`src/rtl/stream_ram_if.sv`:
```
// stream_ram_if: rx/tx valid-ready streams plus status flags of stream_ram
interface stream_ram_if #(parameter int DATA_W = 8);
   logic [DATA_W-1:0] rx_data_i;
   logic              rx_valid_i;
   logic              rx_ready_o;
   logic [DATA_W-1:0] tx_data_o;
   logic              tx_valid_o;
   logic              tx_ready_i;
   logic              busy_o;
   logic              err_o;
   modport master (
      output rx_data_i, rx_valid_i, tx_ready_i,
      input  rx_ready_o, tx_data_o, tx_valid_o, busy_o, err_o
   );
   modport slave (
      input  rx_data_i, rx_valid_i, tx_ready_i,
      output rx_ready_o, tx_data_o, tx_valid_o, busy_o, err_o
   );
endinterface

```
`src/rtl/stream_ram.sv`:
```
// stream_ram: command-driven scratch word memory between a stream source and sink
module stream_ram #(
   parameter int DATA_W = 8,
   parameter int DEPTH  = 16,
   parameter int ADDR_W = $clog2(DEPTH)
) (
   input logic         clk_i,
   input logic         rst_i,
   stream_ram_if.slave s
);
   typedef enum logic [2:0] {S_CLEAR, S_IDLE, S_ADDR, S_WLEN, S_WDATA, S_RLEN, S_RDATA} state_t;
   localparam logic [ADDR_W-1:0] LP_LAST  = ADDR_W'(DEPTH - 1);
   localparam logic [DATA_W:0]   LP_DEPTH = (DATA_W + 1)'(DEPTH);
   state_t            r_state, w_state_nxt, w_op_state;
   logic [DATA_W-1:0] r_mem [DEPTH];
   logic [ADDR_W-1:0] r_ptr, r_addr, w_addr_nxt;
   logic [DATA_W-1:0] r_cnt, r_tx_data;
   logic              r_tx_valid, r_err;
   logic              w_rx_ready, w_rx_fire, w_tx_fire, w_cmd_ok, w_addr_ok, w_len_zero, w_last;
   assign w_rx_fire  = s.rx_valid_i && w_rx_ready;
   assign w_tx_fire  = r_tx_valid && s.tx_ready_i;
   assign w_cmd_ok   = s.rx_data_i[DATA_W-1:2] == '0;
   assign w_addr_ok  = {1'b0, s.rx_data_i} < LP_DEPTH;
   assign w_len_zero = s.rx_data_i == '0;
   assign w_addr_nxt = (r_addr == LP_LAST) ? '0 : r_addr + ADDR_W'(1);
   assign w_op_state = s.rx_data_i[1] ? (s.rx_data_i[0] ? S_RLEN : S_WLEN)
                                      : (s.rx_data_i[0] ? S_ADDR : S_CLEAR);
   // in RDATA r_cnt counts words still to be loaded behind the one on tx
   assign w_last = r_cnt == '0;
   always_ff @(posedge clk_i)
      r_state <= rst_i ? S_CLEAR : w_state_nxt;
   always_comb begin
      w_state_nxt = r_state;
      case (r_state)
         S_CLEAR: w_state_nxt = (r_ptr == LP_LAST) ? S_IDLE : S_CLEAR;
         S_IDLE:  if (w_rx_fire && w_cmd_ok) w_state_nxt = w_op_state;
         S_ADDR:  if (w_rx_fire) w_state_nxt = S_IDLE;
         S_WLEN:  if (w_rx_fire) w_state_nxt = w_len_zero ? S_IDLE : S_WDATA;
         S_WDATA: if (w_rx_fire && r_cnt == DATA_W'(1)) w_state_nxt = S_IDLE;
         S_RLEN:  if (w_rx_fire) w_state_nxt = w_len_zero ? S_IDLE : S_RDATA;
         S_RDATA: if (w_tx_fire && w_last) w_state_nxt = S_IDLE;
         default: w_state_nxt = S_IDLE;
      endcase
   end
   always_comb begin
      w_rx_ready = r_state inside {S_IDLE, S_ADDR, S_WLEN, S_WDATA, S_RLEN};
      s.busy_o   = r_state != S_IDLE;
   end
   assign s.rx_ready_o = w_rx_ready;
   assign s.tx_data_o  = r_tx_data;
   assign s.tx_valid_o = r_tx_valid;
   assign s.err_o      = r_err;
   always_ff @(posedge clk_i) begin
      if (rst_i) begin
         r_ptr      <= '0;
         r_addr     <= '0;
         r_cnt      <= '0;
         r_err      <= 1'b0;
         r_tx_valid <= 1'b0;
         r_tx_data  <= '0;
      end else begin
         case (r_state)
            S_CLEAR: r_ptr <= (r_ptr == LP_LAST) ? '0 : r_ptr + ADDR_W'(1);
            S_IDLE: if (w_rx_fire) begin
               if (!w_cmd_ok) r_err <= 1'b1;
               else if (w_op_state == S_CLEAR) begin
                  r_ptr  <= '0;
                  r_addr <= '0;
               end
            end
            S_ADDR: if (w_rx_fire) begin
               if (w_addr_ok) r_addr <= s.rx_data_i[ADDR_W-1:0];
               else r_err <= 1'b1;
            end
            S_WLEN: if (w_rx_fire) r_cnt <= s.rx_data_i;
            S_WDATA: if (w_rx_fire) begin
               r_addr <= w_addr_nxt;
               r_cnt  <= r_cnt - DATA_W'(1);
            end
            // first word is loaded together with the length so tx is valid next cycle
            S_RLEN: if (w_rx_fire && !w_len_zero) begin
               r_tx_data  <= r_mem[r_addr];
               r_tx_valid <= 1'b1;
               r_addr     <= w_addr_nxt;
               r_cnt      <= s.rx_data_i - DATA_W'(1);
            end
            S_RDATA: if (w_tx_fire) begin
               if (w_last) r_tx_valid <= 1'b0;
               else begin
                  r_tx_data <= r_mem[r_addr];
                  r_addr    <= w_addr_nxt;
                  r_cnt     <= r_cnt - DATA_W'(1);
               end
            end
            default: ;
         endcase
      end
   end
   always_ff @(posedge clk_i)
      if (!rst_i && r_state == S_CLEAR) r_mem[r_ptr] <= '0;
      else if (!rst_i && r_state == S_WDATA && w_rx_fire) r_mem[r_addr] <= s.rx_data_i;
endmodule

```
`src/flat_wrapper.sv`:
```
// flat-port wrapper written by rule: the top's interface ports become plain ports
module stream_ram_flat 
#(
   parameter int DATA_W = 8,
   parameter int DEPTH  = 16,
   parameter int ADDR_W = $clog2(DEPTH)
)
  (clk_i, rst_i, s_rx_data_i, s_rx_valid_i, s_tx_ready_i, s_rx_ready_o, s_tx_data_o, s_tx_valid_o, s_busy_o, s_err_o);
  stream_ram_if #(.DATA_W(DATA_W)) s_i ();
  input logic clk_i;
  input logic rst_i;
  input wire logic [$bits(s_i.rx_data_i)-1:0] s_rx_data_i;
  input wire logic [$bits(s_i.rx_valid_i)-1:0] s_rx_valid_i;
  input wire logic [$bits(s_i.tx_ready_i)-1:0] s_tx_ready_i;
  output wire logic [$bits(s_i.rx_ready_o)-1:0] s_rx_ready_o;
  output wire logic [$bits(s_i.tx_data_o)-1:0] s_tx_data_o;
  output wire logic [$bits(s_i.tx_valid_o)-1:0] s_tx_valid_o;
  output wire logic [$bits(s_i.busy_o)-1:0] s_busy_o;
  output wire logic [$bits(s_i.err_o)-1:0] s_err_o;
  assign s_i.rx_data_i = s_rx_data_i;
  assign s_i.rx_valid_i = s_rx_valid_i;
  assign s_i.tx_ready_i = s_tx_ready_i;
  assign s_rx_ready_o = s_i.rx_ready_o;
  assign s_tx_data_o = s_i.tx_data_o;
  assign s_tx_valid_o = s_i.tx_valid_o;
  assign s_busy_o = s_i.busy_o;
  assign s_err_o = s_i.err_o;
  stream_ram #(.DATA_W(DATA_W), .DEPTH(DEPTH), .ADDR_W(ADDR_W)) u_core (.clk_i(clk_i), .rst_i(rst_i), .s(s_i));
endmodule
```
`config.mk`:
```
export PLATFORM = asap7
export DESIGN_NAME = stream_ram_flat
export DESIGN_NICKNAME = d
export VERILOG_FILES = /design/src/rtl/stream_ram_if.sv /design/src/rtl/stream_ram.sv /design/src/flat_wrapper.sv
export SDC_FILE = /design/constraint.sdc
export NUM_CORES = 1
export LEC_CHECK = 0
export ABC_AREA = 1
export BUFFER_PORTS_ARGS = -buffer_cell BUFx3_ASAP7_75t_R
export CORE_ASPECT_RATIO = 0.8
export CORE_MARGIN = 1.2
export CORE_UTILIZATION = 58
export CORNER = TC
export DETAILED_ROUTE_END_ITERATION = 6
export GPL_TIMING_DRIVEN = 1
export PLACE_DENSITY = 0.79
export REMOVE_ABC_BUFFERS = 1
export SETUP_SLACK_MARGIN = 10.0
export SLEW_MARGIN = 20
export SYNTH_ARGS = -nofsm -noshare
export SYNTH_HDL_FRONTEND = slang
export SYNTH_SLANG_ARGS = --single-unit
```
`constraint.sdc`:
```
# times in ps, capacitances in fF
create_clock -name clk_i -period 487 [get_ports clk_i]
set_clock_uncertainty 5 [all_clocks]
set_input_delay 24.35 -clock clk_i [delete_from_list [all_inputs] [get_ports clk_i]]
set_output_delay 24.35 -clock clk_i [all_outputs]
set_load 0.5 [all_outputs]
```
`asap7_excerpts/config.mk`:
```
# From asap7/config.mk (excerpt)
# A value set with ?= is a default, which the design's own settings replace.
export DONT_USE_CELLS          = *x1p*_ASAP7* *xp*_ASAP7*
export DONT_USE_CELLS          += SDF* ICG*
export IO_PLACER_H             ?= M4
export IO_PLACER_V             ?= M5
export PLACE_DENSITY ?= 0.60
export MIN_ROUTING_LAYER       ?= M2
export MIN_CLK_ROUTING_LAYER   ?= M4
export MAX_ROUTING_LAYER       ?= M7
```
`asap7_excerpts/tech.lef`:
```
# From asap7/lef/asap7_tech_1x_201209.lef (excerpt)
LAYER M2
  TYPE ROUTING ;
  DIRECTION HORIZONTAL ;
  WIDTH 0.018 ;
  PITCH 0.045 0.036 ;
END M2
LAYER M3
  TYPE ROUTING ;
  DIRECTION VERTICAL ;
  PITCH 0.036 ;
  WIDTH 0.018 ;
END M3
LAYER M4
  TYPE ROUTING ;
  DIRECTION HORIZONTAL ;
  PITCH 0.048 ;
  WIDTH 0.024 ;
END M4
LAYER M5
  TYPE ROUTING ;
  DIRECTION VERTICAL ;
  PITCH 0.048 ;
  WIDTH 0.024 ;
END M5
LAYER M6
  TYPE ROUTING ;
  DIRECTION HORIZONTAL ;
  PITCH 0.064 ;
  WIDTH 0.032 ;
END M6
LAYER M7
  TYPE ROUTING ;
  DIRECTION VERTICAL ;
  PITCH 0.064 ;
  WIDTH 0.032 ;
  TYPE ROUTING ;
  DIRECTION VERTICAL ;
END M7
# From asap7/lef/asap7sc7p5t_28_R_1x_220121a.lef (excerpt)
SITE asap7sc7p5t
  CLASS CORE ;
  SIZE 0.054 BY 0.270 ;
END asap7sc7p5t
```
`asap7_excerpts/setRC.tcl`:
```
# From asap7/setRC.tcl (excerpt)
# Resistance in kohm and capacitance in fF, per um of wire. Final timing uses extracted values instead.
set_layer_rc -layer M2 -resistance 4.62311E-02 -capacitance 1.84542E-01
set_layer_rc -layer M3 -resistance 3.63251E-02 -capacitance 1.53955E-01
set_layer_rc -layer M4 -resistance 2.03083E-02 -capacitance 1.89434E-01
set_layer_rc -layer M5 -resistance 1.93005E-02 -capacitance 1.71593E-01
set_layer_rc -layer M6 -resistance 1.18619E-02 -capacitance 1.76146E-01
set_layer_rc -layer M7 -resistance 1.25311E-02 -capacitance 1.47030E-01
set_wire_rc -signal -resistance 3.23151E-02 -capacitance 1.73323E-01
set_wire_rc -clock -resistance 5.13971E-02 -capacitance 1.44549E-01
```
`asap7_excerpts/cells.lib`:
```
/* Parts of the Liberty data used for synthesis and timing (excerpt, values as in the source). It
   holds, for a selection of cell families, the type with the most instances after synthesis of run
   1. It also covers part of the worst setup path after layout of run 1. Delay tables are given for
   some arcs of that path. All files have the units and conditions of the first. Other cells,
   attributes and tables are omitted. */
/* asap7/lib/NLDM/asap7sc7p5t_AO_RVT_TT_nldm_211120.lib.gz */
library (asap7sc7p5t_AO_RVT_TT_nldm_211120) {
  delay_model : table_lookup;
  capacitive_load_unit (1,ff);
  leakage_power_unit : "1pW";
  time_unit : "1ps";
  voltage_unit : "1V";
  nom_temperature : 25;
  nom_voltage : 0.7;
  operating_conditions (PVT_0P7V_25C) {
    process : 1;
    temperature : 25;
    voltage : 0.7;
  }
  cell (AOI21x1_ASAP7_75t_R) {
    area : 0.11664;
    leakage_power () {
      value : 126.959;
    }
    pin (Y) {
      direction : output;
      function : "(!A1 * !B) + (!A2 * !B)";
    }
    pin (A1) {
      direction : input;
      capacitance : 1.11252;
    }
    pin (A2) {
      direction : input;
      capacitance : 0.963289;
    }
    pin (B) {
      direction : input;
      capacitance : 1.13437;
    }
  }
}
/* asap7/lib/NLDM/asap7sc7p5t_INVBUF_RVT_TT_nldm_220122.lib.gz */
library (asap7sc7p5t_INVBUF_RVT_TT_nldm_211120) {
  cell (INVx1_ASAP7_75t_R) {
    area : 0.04374;
    leakage_power () {
      value : 51.1588;
    }
    pin (Y) {
      direction : output;
      function : "!A";
    }
    pin (A) {
      direction : input;
      capacitance : 0.619928;
    }
  }
}
/* asap7/lib/NLDM/asap7sc7p5t_OA_RVT_TT_nldm_211120.lib.gz */
library (asap7sc7p5t_OA_RVT_TT_nldm_211120) {
  cell (OAI21x1_ASAP7_75t_R) {
    area : 0.11664;
    leakage_power () {
      value : 140.085;
    }
    pin (Y) {
      direction : output;
      function : "(!A1 * !A2) + (!B)";
    }
    pin (A1) {
      direction : input;
      capacitance : 1.1124;
    }
    pin (A2) {
      direction : input;
      capacitance : 0.952497;
    }
    pin (B) {
      direction : input;
      capacitance : 1.25069;
    }
  }
}
/* asap7/lib/NLDM/asap7sc7p5t_SEQ_RVT_TT_nldm_220123.lib */
library (asap7sc7p5t_SEQ_RVT_TT_nldm_220123) {
  lu_table_template (delay_template_7x7) {
    variable_1 : input_net_transition;
    variable_2 : total_output_net_capacitance;
  }
  cell (DFFHQNx1_ASAP7_75t_R) {
    area : 0.2916;
    leakage_power () {
      value : 229.737;
    }
    pin (QN) {
      direction : output;
      function : "IQN";
      timing () {
        related_pin : "CLK";
        timing_sense : non_unate;
        timing_type : rising_edge;
        cell_fall (delay_template_7x7) {
          index_1 ("5, 10, 20, 40, 80, 160, 320");
          index_2 ("0.72, 1.44, 2.88, 5.76, 11.52, 23.04, 46.08");
          values ( \
            "45.3965, 50.6291, 58.9449, 71.3712, 92.0028, 130.155, 205.035", \
            "47.1353, 52.3665, 60.6831, 73.1098, 93.7363, 131.906, 206.78", \
            "50.4067, 55.6394, 63.9543, 76.3841, 97.0178, 135.181, 210.049", \
            "56.0443, 61.2689, 69.5821, 82.014, 102.663, 140.816, 215.688", \
            "63.7522, 69.0054, 77.3232, 89.7627, 110.403, 148.556, 223.446", \
            "74.2208, 79.4393, 87.7537, 100.194, 120.85, 159.017, 233.905", \
            "88.24, 93.4425, 101.744, 114.199, 134.848, 173.039, 247.907" \
          );
        }
      }
    }
    pin (CLK) {
      direction : input;
      capacitance : 0.474736;
    }
    pin (D) {
      direction : input;
      capacitance : 0.558822;
    }
    ff (IQN,IQNN) {
      clocked_on : "CLK";
      next_state : "!D";
    }
  }
}
/* asap7/lib/NLDM/asap7sc7p5t_SIMPLE_RVT_TT_nldm_211120.lib.gz */
library (asap7sc7p5t_SIMPLE_RVT_TT_nldm_211120) {
  lu_table_template (delay_template_7x7_x1) {
    variable_1 : input_net_transition;
    variable_2 : total_output_net_capacitance;
  }
  cell (NAND2x1_ASAP7_75t_R) {
    area : 0.08748;
    leakage_power () {
      value : 91.2355;
    }
    pin (Y) {
      direction : output;
      function : "(!A) + (!B)";
    }
    pin (A) {
      direction : input;
      capacitance : 0.990183;
    }
    pin (B) {
      direction : input;
      capacitance : 0.990331;
    }
  }
  cell (NAND2x2_ASAP7_75t_R) {
    area : 0.1458;
    pin (Y) {
      direction : output;
      function : "(!A) + (!B)";
      timing () {
        related_pin : "B";
        timing_sense : negative_unate;
        timing_type : combinational;
        cell_rise (delay_template_7x7_x1) {
          index_1 ("5, 10, 20, 40, 80, 160, 320");
          index_2 ("1.44, 2.88, 5.76, 11.52, 23.04, 46.08, 92.16");
          values ( \
            "8.55846, 11.6375, 17.5814, 29.141, 52.0179, 97.6616, 188.907", \
            "10.295, 13.3457, 19.2224, 30.8196, 53.7091, 99.3381, 190.594", \
            "13.4508, 16.9193, 22.8014, 34.3481, 57.3793, 103.087, 194.19", \
            "17.9853, 22.6464, 30.0821, 42.0118, 64.8345, 110.384, 201.503", \
            "24.4276, 30.8978, 40.9095, 56.0028, 79.8764, 125.16, 216.191", \
            "33.6499, 42.5444, 56.2274, 77.4247, 108.551, 155.981, 247.081", \
            "47.8284, 59.1631, 78.1231, 107.036, 149.713, 212.42, 307.624" \
          );
        }
      }
    }
    pin (A) {
      direction : input;
      capacitance : 1.92205;
    }
    pin (B) {
      direction : input;
      capacitance : 2.03952;
    }
  }
  cell (NOR2x2_ASAP7_75t_R) {
    area : 0.1458;
    pin (Y) {
      direction : output;
      function : "(!A * !B)";
      timing () {
        related_pin : "A";
        timing_sense : negative_unate;
        timing_type : combinational;
        cell_fall (delay_template_7x7_x1) {
          index_1 ("5, 10, 20, 40, 80, 160, 320");
          index_2 ("1.44, 2.88, 5.76, 11.52, 23.04, 46.08, 92.16");
          values ( \
            "8.76278, 11.2455, 16.0231, 25.4734, 44.2764, 81.7924, 156.787", \
            "10.4477, 12.9059, 17.7242, 27.2258, 45.9804, 83.4659, 158.431", \
            "13.5865, 16.426, 21.2654, 30.7164, 49.3939, 86.9304, 161.945", \
            "18.053, 21.9103, 27.9938, 37.7915, 56.8479, 94.0475, 168.771", \
            "24.284, 29.2631, 37.7358, 50.7992, 71.1425, 108.77, 183.167", \
            "32.8852, 39.7277, 51.1371, 69.0059, 96.1744, 137.75, 212.391", \
            "44.9719, 53.9471, 69.1675, 93.7369, 130.099, 186.405, 269.296" \
          );
        }
      }
    }
    pin (A) {
      direction : input;
      capacitance : 1.93079;
    }
    pin (B) {
      direction : input;
      capacitance : 2.05083;
    }
  }
}
```
## The excerpt's cells in the synthesized netlist of run 1

Instances and area:

| library cell | number | area of all instances (um2) |
|---|---|---|
| NAND2x1 | 243 | 21.258 |
| INVx1 | 189 | 8.267 |
| OAI21x1 | 187 | 21.812 |
| DFFHQNx1 | 161 | 46.948 |
| AOI21x1 | 91 | 10.614 |
| NAND2x2 | 9 | 1.312 |
| NOR2x2 | 7 | 1.021 |
| types not in the excerpt (22) | 460 | 52.124 |
| all cells | 1,347 | 163.354 |

## Cell delays on the worst setup path of the routed design of run 1

Loads are pin plus wire capacitance. Wire resistance can move a delay away from a plain table lookup.

| launch | value |
|---|---|
| path type | reg-to-reg |
| clock arrival at the launching flip-flop | 85.0 ps |

Arc by arc:

| library cell | timing arc | edge in and out | input wire delay (ps) | input slew (ps) | fanout | load capacitance (fF) | cell delay (ps) |
|---|---|---|---|---|---|---|---|
| DFFHQNx1 | CLK to QN | rise to fall | 0.0 | 16.8 | 6 | 6.37 | 77.3 |
| NAND2x1 | A to Y | fall to rise | 0.3 | 58.8 | 3 | 2.45 | 35.3 |
| NOR2x1 | B to Y | rise to fall | 0.2 | 38.7 | 7 | 5.56 | 34.9 |
| BUFx3 | A to Y | fall to fall | 0.3 | 53.7 | 10 | 7.62 | 38.7 |
| AO21x1 | A1 to Y | fall to fall | 0.8 | 24.9 | 1 | 2.15 | 31.3 |
| NAND2x2 | B to Y | fall to rise | 0.2 | 20.0 | 5 | 9.18 | 29.4 |
| NOR2x2 | A to Y | rise to fall | 0.4 | 49.4 | 2 | 2.55 | 22.6 |
| BUFx3 | A to Y | fall to fall | 0.2 | 22.7 | 32 | 44.41 | 61.2 |
| NAND3x1 | C to Y | fall to rise | 19.0 | 130.7 | 1 | 1.03 | 48.5 |
| NAND2x1 | B to Y | rise to fall | 0.1 | 45.8 | 1 | 0.62 | 12.7 |

| at the end point | value |
|---|---|
| arrival | 498.5 ps |
| required time | 559.6 ps |
| slack | 61.1 ps |

==> results of run 1 <==
## metal layers
metal | global-route usage (%) | share of wire, % | wire length, µm
M2 | 26.77 | 39 | 1277
M3 | 21.88 | 49 | 1586
M4 | 2.483 | 11 | 356
M5 | 1.788 | 1.3 | 44
M6 | 0 | 0 | 0
M7 | 0 | 0 | 0
## cells in the mapped netlist, types with 4 or more instances
master,instances
AND2x2,15
AND3x1,17
AO21x1,46
AOI21x1,91
BUFx2,47
BUFx3,33
BUFx4,4
BUFx4f,12
DFFHQNx1,161
INVx1,189
INVx2,4
NAND2x1,243
NAND2x2,9
NAND3x1,145
NOR2x1,71
NOR2x2,7
NOR3x1,7
OA21x2,36
OAI21x1,187
OR3x1,5
XOR2x2,4
## power breakdown
group	leakage, nW	switching [W]	internal, W
clock network	10.3	0.000162	0.000283
logic	117	0.0000488	0.0000137
registers	35.3	0.000000852	0.000393
total	162	0.000212	0.000689
## final cells by class
type	count	area, µm²
Fill cell	1403	105.6
Multi-Input combinational cell	890	99.07
Sequential cell	161	46.98
Inverter	196	8.733
Timing Repair Buffer	72	6.984
Clock buffer	28	6.430
Tap cell	110	3.208
Clock inverter	4	0.4082
## how the worst max path moves through the flow
stage                                  to  depth (start not counted)
floorplan           u_core.s.tx_data_o[4]                          8
global placement       u_core.r_mem[1][5]                         11
detailed placement     u_core.r_mem[1][5]                         11
CTS                    u_core.r_mem[1][7]                         10
global route          u_core.r_mem[15][5]                          9
finish                u_core.r_mem[15][5]                          9
## cells by family (layout without fill, tap and decap cells)
kind of cell | count (synthesis) | count (layout) | share of synthesized area, %
flops | 161 | 161 | 28.74
buf+inv | 296 | 300 | 10.61
compound gates | 365 | 365 | 24.99
xor+xnor | 4 | 4 | 0.3927
simple gates | 521 | 521 | 35.26
## worst min-delay path, stage by stage
cell	delay, ps
BUFx3	21
OAI21x1	14
AO21x1	17
NAND3x1	9
OAI21x1	12
NOR2x1	9
## stage by stage
step / setup slack, ps / TNS [ps] / cells
2_1_floorplan: -339.5 / -4794 / 1247
3_3_place_gp: 77.43 / 0 / 1420
3_5_place_dp: 69.61 / 0 / 1420
4_1_cts: 69.66 / 0 / 1461
5_1_grt: 50.81 / 0 / 1461
6_report: 61.14 / 0 / 1461
## sequential cells by signal, indices dropped and copies added, names as in the netlist, named ones only
| name | count |
|---|---|
| u_core.r_state | 3 |
| u_core.r_cnt | 8 |
| u_core.r_addr | 4 |
| u_core.r_ptr | 4 |
| u_core.s.tx_valid_o | 1 |
| u_core.r_mem | 128 |
| u_core.s.err_o | 1 |
| u_core.s.tx_data_o | 8 |
==> impl.org, run 1 <==
** Outcome
- Outcome :: finished, final reports clean

** Critical path
- The critical path contains buffers and inverters numbering 2 combined.
- Required time worst endpoint :: 560 ps
- The number of cells on the worst reg-to-reg path is 9.
- In this run the worst setup path begins at u_core.r_state[0].
- Setup slack of the worst register-to-register path :: 61 ps
- Along the worst path, the maximum fanout reaches 32.
- Sort of element at the start of the critical path :: flip-flop
- Among all stages on the critical path, the largest delay is contributed by DFFHQNx1.
- The worst setup path is of the flip-flop to flip-flop kind.
- Data on the critical path arrives at its endpoint at 498 ps.
- The critical path goes through NAND2x1, NOR2x1, BUFx3, AO21x1, NAND2x2, NOR2x2, BUFx3, NAND3x1, NAND2x1.
- The largest single stage delay on the critical path is 77 ps.
- Grouping stages by cell kind, the critical path spends the most delay in simple AND/OR/NAND/NOR gates.
- Start of the worst register-to-register path :: u_core.r_state[0]
- Kind of end point of the critical path :: flip-flop
- Reg-to-reg critical path endpoint :: u_core.r_mem[15][5]

** Clock network
- For the worst-skew pair, the clock arrives at the later sink with an insertion delay of 86 ps.
- Buffers inserted during clock tree synthesis total 17.
- TritonCTS built the clock tree.
- In this run, post-CTS repair resized a total of 0 instances.
- Clock Tree Buf Depth :: 2
- Clock-pin slew of the registers on the worst-case setup and hold paths :: 19 ps
- Buffer count from post-CTS setup fixing :: 0
- H-tree depth reported by CTS :: 4
- Clock root buffer :: BUFx4
- Clock sink count :: 161
- After clock tree synthesis, the flow added hold-fix buffers numbering 9.

** Run
- The tool flagged a number of max-cap violations equal to 0.

** Final layout
- Cells with a size suffix above 1 make up 13.69% of the layout.
- Most common cell after layout, fill and taps aside :: NAND2x1
- Most used cells in the layout excluding fill and tap cells :: 243 x NAND2x1, 188 x INVx1, 187 x OAI21x1
- Synthesis-to-finish area growth :: 5.177%
- The finished cells cover ~170 µm².
- After the last flow step, the layout net total stands at 1,350.
- Post-route core utilization :: between 60% and 70%
- Diode insertion count for antenna repair :: 0

** STA
- Headroom to the max-slew limit :: 45.82%
- For the pin with the worst max-slew slack, the measured transition is 173.4 ps.
- Time the worst path needs with I/O delays and setup :: 425.9 ps
- Final-report max-slew violation count :: 0
- Unrepaired setup endpoints after global routing :: no
- Setup violations remaining at the end of the flow were counted as 0.
- The final critical path takes up 87.45% of the cycle.
- Hold violation count in the final report :: 0
- Maximum clock frequency :: ~2300 MHz
- Hold is met by 2.099 ps.

** Synth
- Fraction of registers with async set/reset :: 0%
- After synthesis, flip-flops and latches occupy between 20% and 30% of the total area.
- Prevailing post-synth register cell :: DFFHQNx1
- The synthesized design contains 161 register bits.
- DFFHQNx1 takes more of the synthesized area than any other cell.
- Yosys attributes the largest share of cell area to DFFHQNx1 29%, NAND3x1 14%, OAI21x1 13%.
- Avg Cell Area, Syn :: 0.1213 µm²
- The top cell type by area accounts for 28.74% of the synthesized area.
- The synthesized netlist contains 29 unique library cells.
- For this run, the number of Yosys warnings is 1.
- Gate count of the mapped netlist :: 1,347
- The synthesized netlist occupies a cell area of 163.4 µm².

** Drt
- The final route contains 11,030 vias.
- In this run the remaining antenna-violating nets after routing total 0.
- Detailed-router iteration count before antenna repair :: 4
- For this block, the routed nets add up to 3.265 mm of wire.
- Per-cell routed wire length :: between 2 and 2.5 µm
- First DRT Iteration DRCs :: 151
- Average via count per standard cell :: 7.547
- For this run, design rule violations remaining after detail routing come to 0.

** Floorplanning
- The die is 17.41 µm tall.
- I/O pin count :: 24
- Die extent in x :: 21.16 µm
- Effective utilization at floorplan :: slightly below 60%
- The core region is around 280 µm².
- The floorplan has 55 rows.
- Die footprint :: 368.4 µm²

** Power and ir drop
- Overall power of the completed layout :: 0.0009006 W
- Cell Pwr Density :: between 5000 and 6000 nW/µm²
- VDD sags by at most 3235 µV.
- Leakage power total :: 162.5 nW

** Placed design
- Detailed placement ended at an HPWL of about 2.1 mm.
- Placed cell areas :: between 150 and 200 µm²
- Routability congestion estimate from global placement :: 0.5782
- Input and output buffers added on the ports amount to 23.

** Min path
- Kind of path behind the tightest hold check :: input pin to flip-flop
- Origin of the worst min-delay path :: s_rx_data_i[2]
- The worst hold path passes through 6 cells.
- End point of the worst hold path :: u_core.r_cnt[3]

** GRT
- The first global-routing pass estimated between 5 and 6 mm of wire.
- Total congestion overflow :: 0
- Global routing used 10.92% of the available tracks.
- Number of global-route vias before repair :: 10,040
- Pin count of the biggest net entering global routing :: a little over 80
Note: power is estimated with default switching activity, not from simulation.
==> run 2, diff against run 1 <==
--- a/config.mk
+++ b/config.mk
@@ -14,7 +14,6 @@
 export DETAILED_ROUTE_END_ITERATION = 6
 export GPL_TIMING_DRIVEN = 1
 export PLACE_DENSITY = 0.79
-export REMOVE_ABC_BUFFERS = 1
 export SETUP_SLACK_MARGIN = 10.0
 export SLEW_MARGIN = 20
 export SYNTH_ARGS = -nofsm -noshare
==> run 2 against run 1 <==
Net effect:
- clock power decreased by 17%
- global-route usage about the same
- register-to-register slack got worse by 3 ps
- sequential share of layout area increased by 0.20 points
- setup slack got worse by 2.5 ps
- non-clock buffer count increased by 3
- total power decreased by 8.4%
- die area unchanged
- worst hold slack improved by 2.1 ps
- first-iteration DRC count increased by 19%
- sequential power about the same
- via count increased by 0.89%
- critical path type unchanged
- highest routed layer unchanged
==> impl.org, run 2 (same netlist as run 1, synthesis figures left out) <==
** Final layout
- Relative to the synthesized area, the layout overhead comes to 4.400%.
- Most common cell after layout, fill and taps aside :: NAND2x1
- Total area of multi-input combinational cells :: 99.07 µm² (unchanged)
- The number of flip-flops under the largest register name is 128 (unchanged).
- Fraction of final layout cells sized beyond drive strength 1 :: 13.82% (+0.13 points)
- The fill cell total of the finished layout was 1,391 (-0.86%).
- The area of all sequential standard cells came to 46.98 µm² (unchanged).
- The net total in the final layout is 1,353 (+0.22%).
- Most used cells in the layout excluding fill and tap cells :: 243 x NAND2x1, 188 x INVx1, 187 x OAI21x1
- Diode insertion count for antenna repair :: 0 (unchanged)
- The final cell count without fillers came to 1,463 (+0.14%).
- Counting flops per register, the top entry is u_core.r_mem.
- Post-route core utilization :: 61.47% (-0.46 points)

** GRT
- Number of global-route vias before repair :: 10,140 (+0.96%)
- The total grt overflow came to 0 (unchanged).
- The all-layer global routing usage came to 10.94% (+0.025 points).
- The first-pass GRT wire length is 5.189 mm (about the same).
- Pin count of the biggest net entering global routing :: 82 (unchanged)

** Placed design
- The half-perimeter wire length after placement came to 2.140 mm (+2.3%).
- The final estimated routing congestion in global placement came to 0.5677 (-1.8%).
- Placed Cells :: 1,420 (unchanged)
- The count of port buffers added during placement was 23 (unchanged).

** Floorplanning
- The chip height was 17.41 µm (unchanged).
- The die width was 21.16 µm (unchanged).
- The overall die area was 368.4 µm² (unchanged).
- The initial core utilization is 58.88% (unchanged).
- The total core area was 277.5 µm² (unchanged).
- Number of core rows :: 55 (unchanged)
- I/O pin count :: 24 (unchanged)

** Power and ir drop
- Overall power of the completed layout :: 0.0008252 W (-8.4%)
- Cell Pwr Density :: 4839 nW/µm² (-7.7%)
- The cell leakage power came to 160.1 nW (-1.4%).
- The worst-case vdd ir drop was 2164 µV (-33%).

** STA
- Final-report max-slew violation count :: 0 (unchanged)
- Final Setup Violations :: 0 (unchanged)
- The summed negative setup slack over all endpoints is 0 ps (unchanged).
- Headroom to the max-slew limit :: 46.08% (+0.26 points)
- The time the worst path needs with I/O delays and setup is 428.4 ps (+2.525 ps).
- The transition time of the tightest slew-check pin came to 172.5 ps (-0.8374 ps).
- The ratio of final minimum period to clock period was 87.96% (+0.52 points).
- The number of hold violations in the final report is 0 (unchanged).
- Maximum clock frequency :: 2334 MHz (-0.59%)
- Unrepaired setup endpoints after global routing :: no

** Critical path
- Kind of end point of the critical path :: flip-flop
- The endpoint required time on the critical path was 553 ps (-6 ps).
- The largest fanout on the critical path was 19 (-41%).
- Crit path max-delay cell type :: DFFHQNx1
- The maximum cell stage delay along the critical path came to 79 ps (+2 ps).
- In this design, the critical path's most frequently occurring cell is NAND2x2.
- Critical Path, Cell by Cell :: INVx2, NOR2x2, NAND2x2, NOR2x2, NAND2x1, NAND2x2, INVx2, NAND2x2, BUFx6f, OAI21x1, NAND2x1
- The arrival time at the worst endpoint was 495 ps (-4 ps).
- Sort of element at the start of the critical path :: flip-flop
- The minimum setup slack among reg-to-reg paths is 59 ps (-3 ps).
- By startpoint and endpoint, the worst setup path is classified as flip-flop to flip-flop.

** Drt
- The first-pass iteration count of the detailed router was 4 (unchanged).
- The post-detailed-route via-to-cell ratio came to 7.604 (+0.75%).
- The wire length reported by the detailed router is 3.282 mm (+0.52%).
- The post-route antenna net violation count was 0 (unchanged).
- The average detailed-routed wire length per instance came to 2.243 µm (+0.38%).
- DRC :: 0 (unchanged)
- Overall via count from detail_route :: 11,120 (+0.89%)
- The number of design-rule violations left by the first detailed-router iteration is 180 (+19%).

** Clock network
- Total of hold buffers inserted after clock tree synthesis :: 12 (+3)
- The number of resized instances in the post-cts repair step was 0 (unchanged).
- The maximum buffer depth of the clock tree was 2 (unchanged).
- Buffer count from post-CTS setup fixing :: 0 (unchanged)
- Clock-pin slew of the registers on the worst-case setup and hold paths :: 16 ps (-3 ps)
- The number of buffers created by CTS is 17 (unchanged).
- Clock tree from TritonCTS :: built
- The clock sink count is 161 (unchanged).
- The number of H-tree levels came to 4 (unchanged).
- The worst-skew pair later-pin latency came to 86 ps (about the same).
- In this run the clock root is driven by a BUFx4.

** Run
- The max-cap check violation count is 0 (unchanged).

** Outcome
- Outcome :: finished, final reports clean

** Min path
- Kind of path behind the tightest hold check :: input pin to flip-flop

** Synth
- Synthesized Nets :: 1,359
## run 2: cell type report
cell class                 instances  share of cell area (%)
multi-input combinational        890                   58.09
sequential                       161                   27.55
inverter                         196                   5.121
timing repair buffer              75                   4.189
clock buffer                      25                   2.898
tap                              110                   1.881
clock inverter                     6                  0.2736
## run 2: path summary, 6_finish.rpt
| check | endpoint | from | cells past startpoint |
|---|---|---|---|
| hold reg to reg | u_core.s.err_o | u_core.s.err_o | 1 |
| hold / removal | u_core.s.err_o | s_rx_valid_i | 5 |
| setup / recovery | u_core.r_mem[7][2] | u_core.r_state[0] | 11 |
| setup reg to reg | u_core.r_mem[7][2] | u_core.r_state[0] | 11 |
## run 2: power by group
part	internal, W	leakage, nW	switching, W
Clock	0.000213	7.83	0.000155
Combinational	0.0000139	117	0.0000490
Sequential	0.000393	35.3	0.000000820
## run 2: layer usage
metal,part of all wire (%),wire length (µm),GRT usage [%]
M6,0,0,0
M7,0,0,0
M5,1.2,38,1.512
M2,38,1247,26.67
M4,11,358,2.213
M3,50,1638,22.47
## run 2: per-stage QoR
stage | hold slack, ps | instance area, µm² | worst slack, ps
final | 4.169 | 170.5 | 58.61
after global routing | 3.848 | 170.5 | 45.48
after CTS | 2.386 | 170.5 | 64.21
after detailed placement | 48.71 | 164.3 | 61.83
after global placement | 48.34 | 164.3 | 69.53
after floorplan | 46.93 | 163.4 | 142.0
## run 2: critical path: cells and delay by family (launching register included)
family,cells,cell delay (ps)
buffers and inverters,3,90
DFF,1,79
and+or+nand+nor,7,209
AOI/OAI and AO/OA,1,16
==> run 3, diff against run 2 <==
--- a/config.mk
+++ b/config.mk
@@ -13,7 +13,7 @@
 export CORNER = TC
 export DETAILED_ROUTE_END_ITERATION = 6
 export GPL_TIMING_DRIVEN = 1
-export PLACE_DENSITY = 0.79
+export PLACE_DENSITY = 0.83
 export SETUP_SLACK_MARGIN = 10.0
 export SLEW_MARGIN = 20
 export SYNTH_ARGS = -nofsm -noshare
==> run 3 against run 2 <==
Net effect:
- utilization grew 0.43 points
- sequential share of layout area shrank 0.19 points
- critical endpoint unchanged
- final area grew 0.70%
==> impl.org, run 3 (same netlist as run 1, synthesis figures left out) <==
** Outcome
- Outcome :: finished, final reports clean

** GRT
- The via count of the first global-routing pass is 10,210 (+0.75%).
- First-pass GRT wire length :: 5.190 mm (about the same)
- The total grt overflow came to 0 (unchanged).
- The all-layer global routing usage is 10.89% (-0.057 points).
- Pin count of the biggest net entering global routing :: 71 (-13%)

** Synth
- Synthesized Nets :: 1,359 (unchanged)

** Final layout
- The net total in the final layout was 1,358 (+0.37%).
- The fill cell total of the finished layout is 1,301 (-6.5%).
- Diode insertion count for antenna repair :: 0 (unchanged)
- The area growth from synthesis to layout is 5.132%.
- Fraction of final layout cells sized beyond drive strength 1 :: 14.20% (+0.38 points)
- Flip-flop count of the largest register, all copies and words added :: 128 (unchanged)
- The library cell used most frequently in the layout, excluding fill and tap cells, is NAND2x1.
- Total area of multi-input combinational cells :: 99.07 µm² (unchanged)
- Sequential cell area in the final layout :: 46.98 µm² (unchanged)
- Top register by number of flip-flops :: u_core.r_mem
- Most used cells in the layout excluding fill and tap cells :: 243 x NAND2x1, 188 x INVx1, 187 x OAI21x1

** Critical path
- The worst setup path is of the flip-flop to flip-flop kind.
- The worst setup path is launched from a flip-flop.
- The largest fanout on the critical path came to 21 (+2).
- STA classifies the critical path endpoint as a flip-flop.
- The arrival time at the worst endpoint came to 492 ps (-3 ps).
- Required time worst endpoint :: 555 ps (about the same)

** Clock network
- The tree is rooted in a BUFx4.
- Inserted Clock Buffers :: 17 (unchanged)
- The number of resized instances in the post-cts repair step was 0 (unchanged).
- The number of H-tree levels is 4 (unchanged).
- Clock Tree Buf Depth :: 2 (unchanged)
- The clock sink count was 161 (unchanged).
- Total of hold buffers inserted after clock tree synthesis :: 11 (-1)
- The clock transition at the register clock pins on the worst setup and hold paths after CTS was 18 ps (+2 ps).
- The worst-skew pair later-pin latency is 90 ps (+4 ps).
- Clock tree from TritonCTS :: built
- Buffer count from post-CTS setup fixing :: 0 (unchanged)

** STA
- Headroom to the max-slew limit :: 28.81% (-17 points)
- The number of hold violations in the final report was 0 (unchanged).
- The tightest hold margin was 2.042 ps (-2.127 ps).
- Measured slew at the worst slew-check pin :: 227.8 ps (+55.27 ps)
- Final-report max-slew violation count :: 0 (unchanged)
- The number of setup violations in the final report is 0 (unchanged).
- Period utilization :: 87.15% (-0.82 points)
- Final sum of negative setup slack :: 0 ps (unchanged)
- Unrepaired setup endpoints after global routing :: no
- The achievable clock frequency came to 2356 MHz (+0.94%).
- The time the worst path needs with I/O delays and setup was 424.4 ps (-3.982 ps).

** Floorplanning
- The total core area came to 277.5 µm² (unchanged).
- Die footprint :: 368.4 µm² (unchanged)
- The initial core utilization came to 58.88% (unchanged).
- The chip height is 17.41 µm (unchanged).
- I/O pin count :: 24 (unchanged)
- The number of cell rows came to 55 (unchanged).
- The die width is 21.16 µm (unchanged).

** Drt
- The routed via count came to 11,180 (+0.49%).
- Routed WL :: 3.270 mm (-0.37%)
- Average via count per standard cell :: 7.610 (about the same)
- Detail Route M3 WL :: 1.607 mm (-1.9%)
- Detailed-router iteration count before antenna repair :: 4 (unchanged)
- The amount of wire on M4 after detailed routing came to 410 µm (+15%).
- The post-route antenna net violation count is 0 (unchanged).
- M2 layer wirelength in the final routing :: 1.216 mm (-2.5%)
- Per-cell routed wire length :: 2.226 µm (-0.77%)
- The DRC violation count after routing is 0 (unchanged).
- First DRT Iteration DRCs :: 129 (-28%)

** Power and ir drop
- Worst voltage drop across the vdd grid :: 2628 µV (+21%)
- Leakage power total :: 161.4 nW (+0.78%)
- Overall power of the completed layout :: 0.0008401 W (+1.8%)
- Cell Pwr Density :: 4892 nW/µm² (+1.1%)

** Placed design
- Routability congestion estimate from global placement :: 0.5911 (+4.1%)
- The half-perimeter wire length after placement came to 2.140 mm (about the same).
- The count of port buffers added during placement was 23 (unchanged).

** Min path
- Kind of path behind the tightest hold check :: input pin to flip-flop

** Run
- The max-cap check violation count is 0 (unchanged).
[run 3: final timing paths]
check | start | endpoint | slack, ps | depth (start not counted)
worst min register to register | u_core.s.err_o | u_core.s.err_o | 51 | 1
worst min-delay path | s_rx_data_i[2] | u_core.r_cnt[3] | 2 | 6
worst max-delay path | u_core.r_state[0] | u_core.r_mem[7][2] | 63 | 11
worst max register to register | u_core.r_state[0] | u_core.r_mem[7][2] | 63 | 11
[run 3: worst max-delay path: stages, from the launching register on]
cell,delay [ps]
DFFHQNx1,79
INVx2,21
NOR2x2,37
NAND2x2,24
NOR2x2,28
NAND2x1,20
NAND2x2,33
INVx2,22
NAND2x2,46
BUFx10,48
OAI21x1,15
NAND2x1,16
[run 3: through the flow]
stage / instances / util (%) / cell area (µm²) / worst slack [ps]
6_report: 1469 / 61.90 / 171.7 / 62.60
5_1_grt: 1469 / 61.90 / 171.7 / 44.66
4_1_cts: 1464 / 61.77 / 171.4 / 69.92
3_3_place_gp: 1421 / 59.27 / 164.5 / 75.76
3_5_place_dp: 1421 / 59.27 / 164.5 / 69.91
2_1_floorplan: 1347 / - / 163.4 / 142.0
[run 3: final cells by class]
class | count | share of cell area, %
Multi-Input combinational cell | 890 | 57.69
Sequential cell | 161 | 27.35
Inverter | 196 | 5.085
Timing Repair Buffer | 80 | 4.449
Clock buffer | 20 | 2.538
Tap cell | 110 | 1.868
Clock inverter | 12 | 1.019
[run 3: report_power, final]
| group | internal [W] | leakage [nW] | switching, W |
|---|---|---|---|
| Sequential | 0.000392 | 35.3 | 0.000000818 |
| Combinational | 0.0000149 | 118 | 0.0000491 |
| Clock | 0.000205 | 8.30 | 0.000179 |
| Total | 0.000611 | 161 | 0.000229 |
[run 3: routing by layer]
metal,up-vias,track usage (%),part of all wire [%]
M4,43,2.390,13
M6,0,0,0
M1,4300,-,-
M7,-,0,0
M2,6078,26.97,37
M5,0,1.313,1.1
M3,758,21.96,49
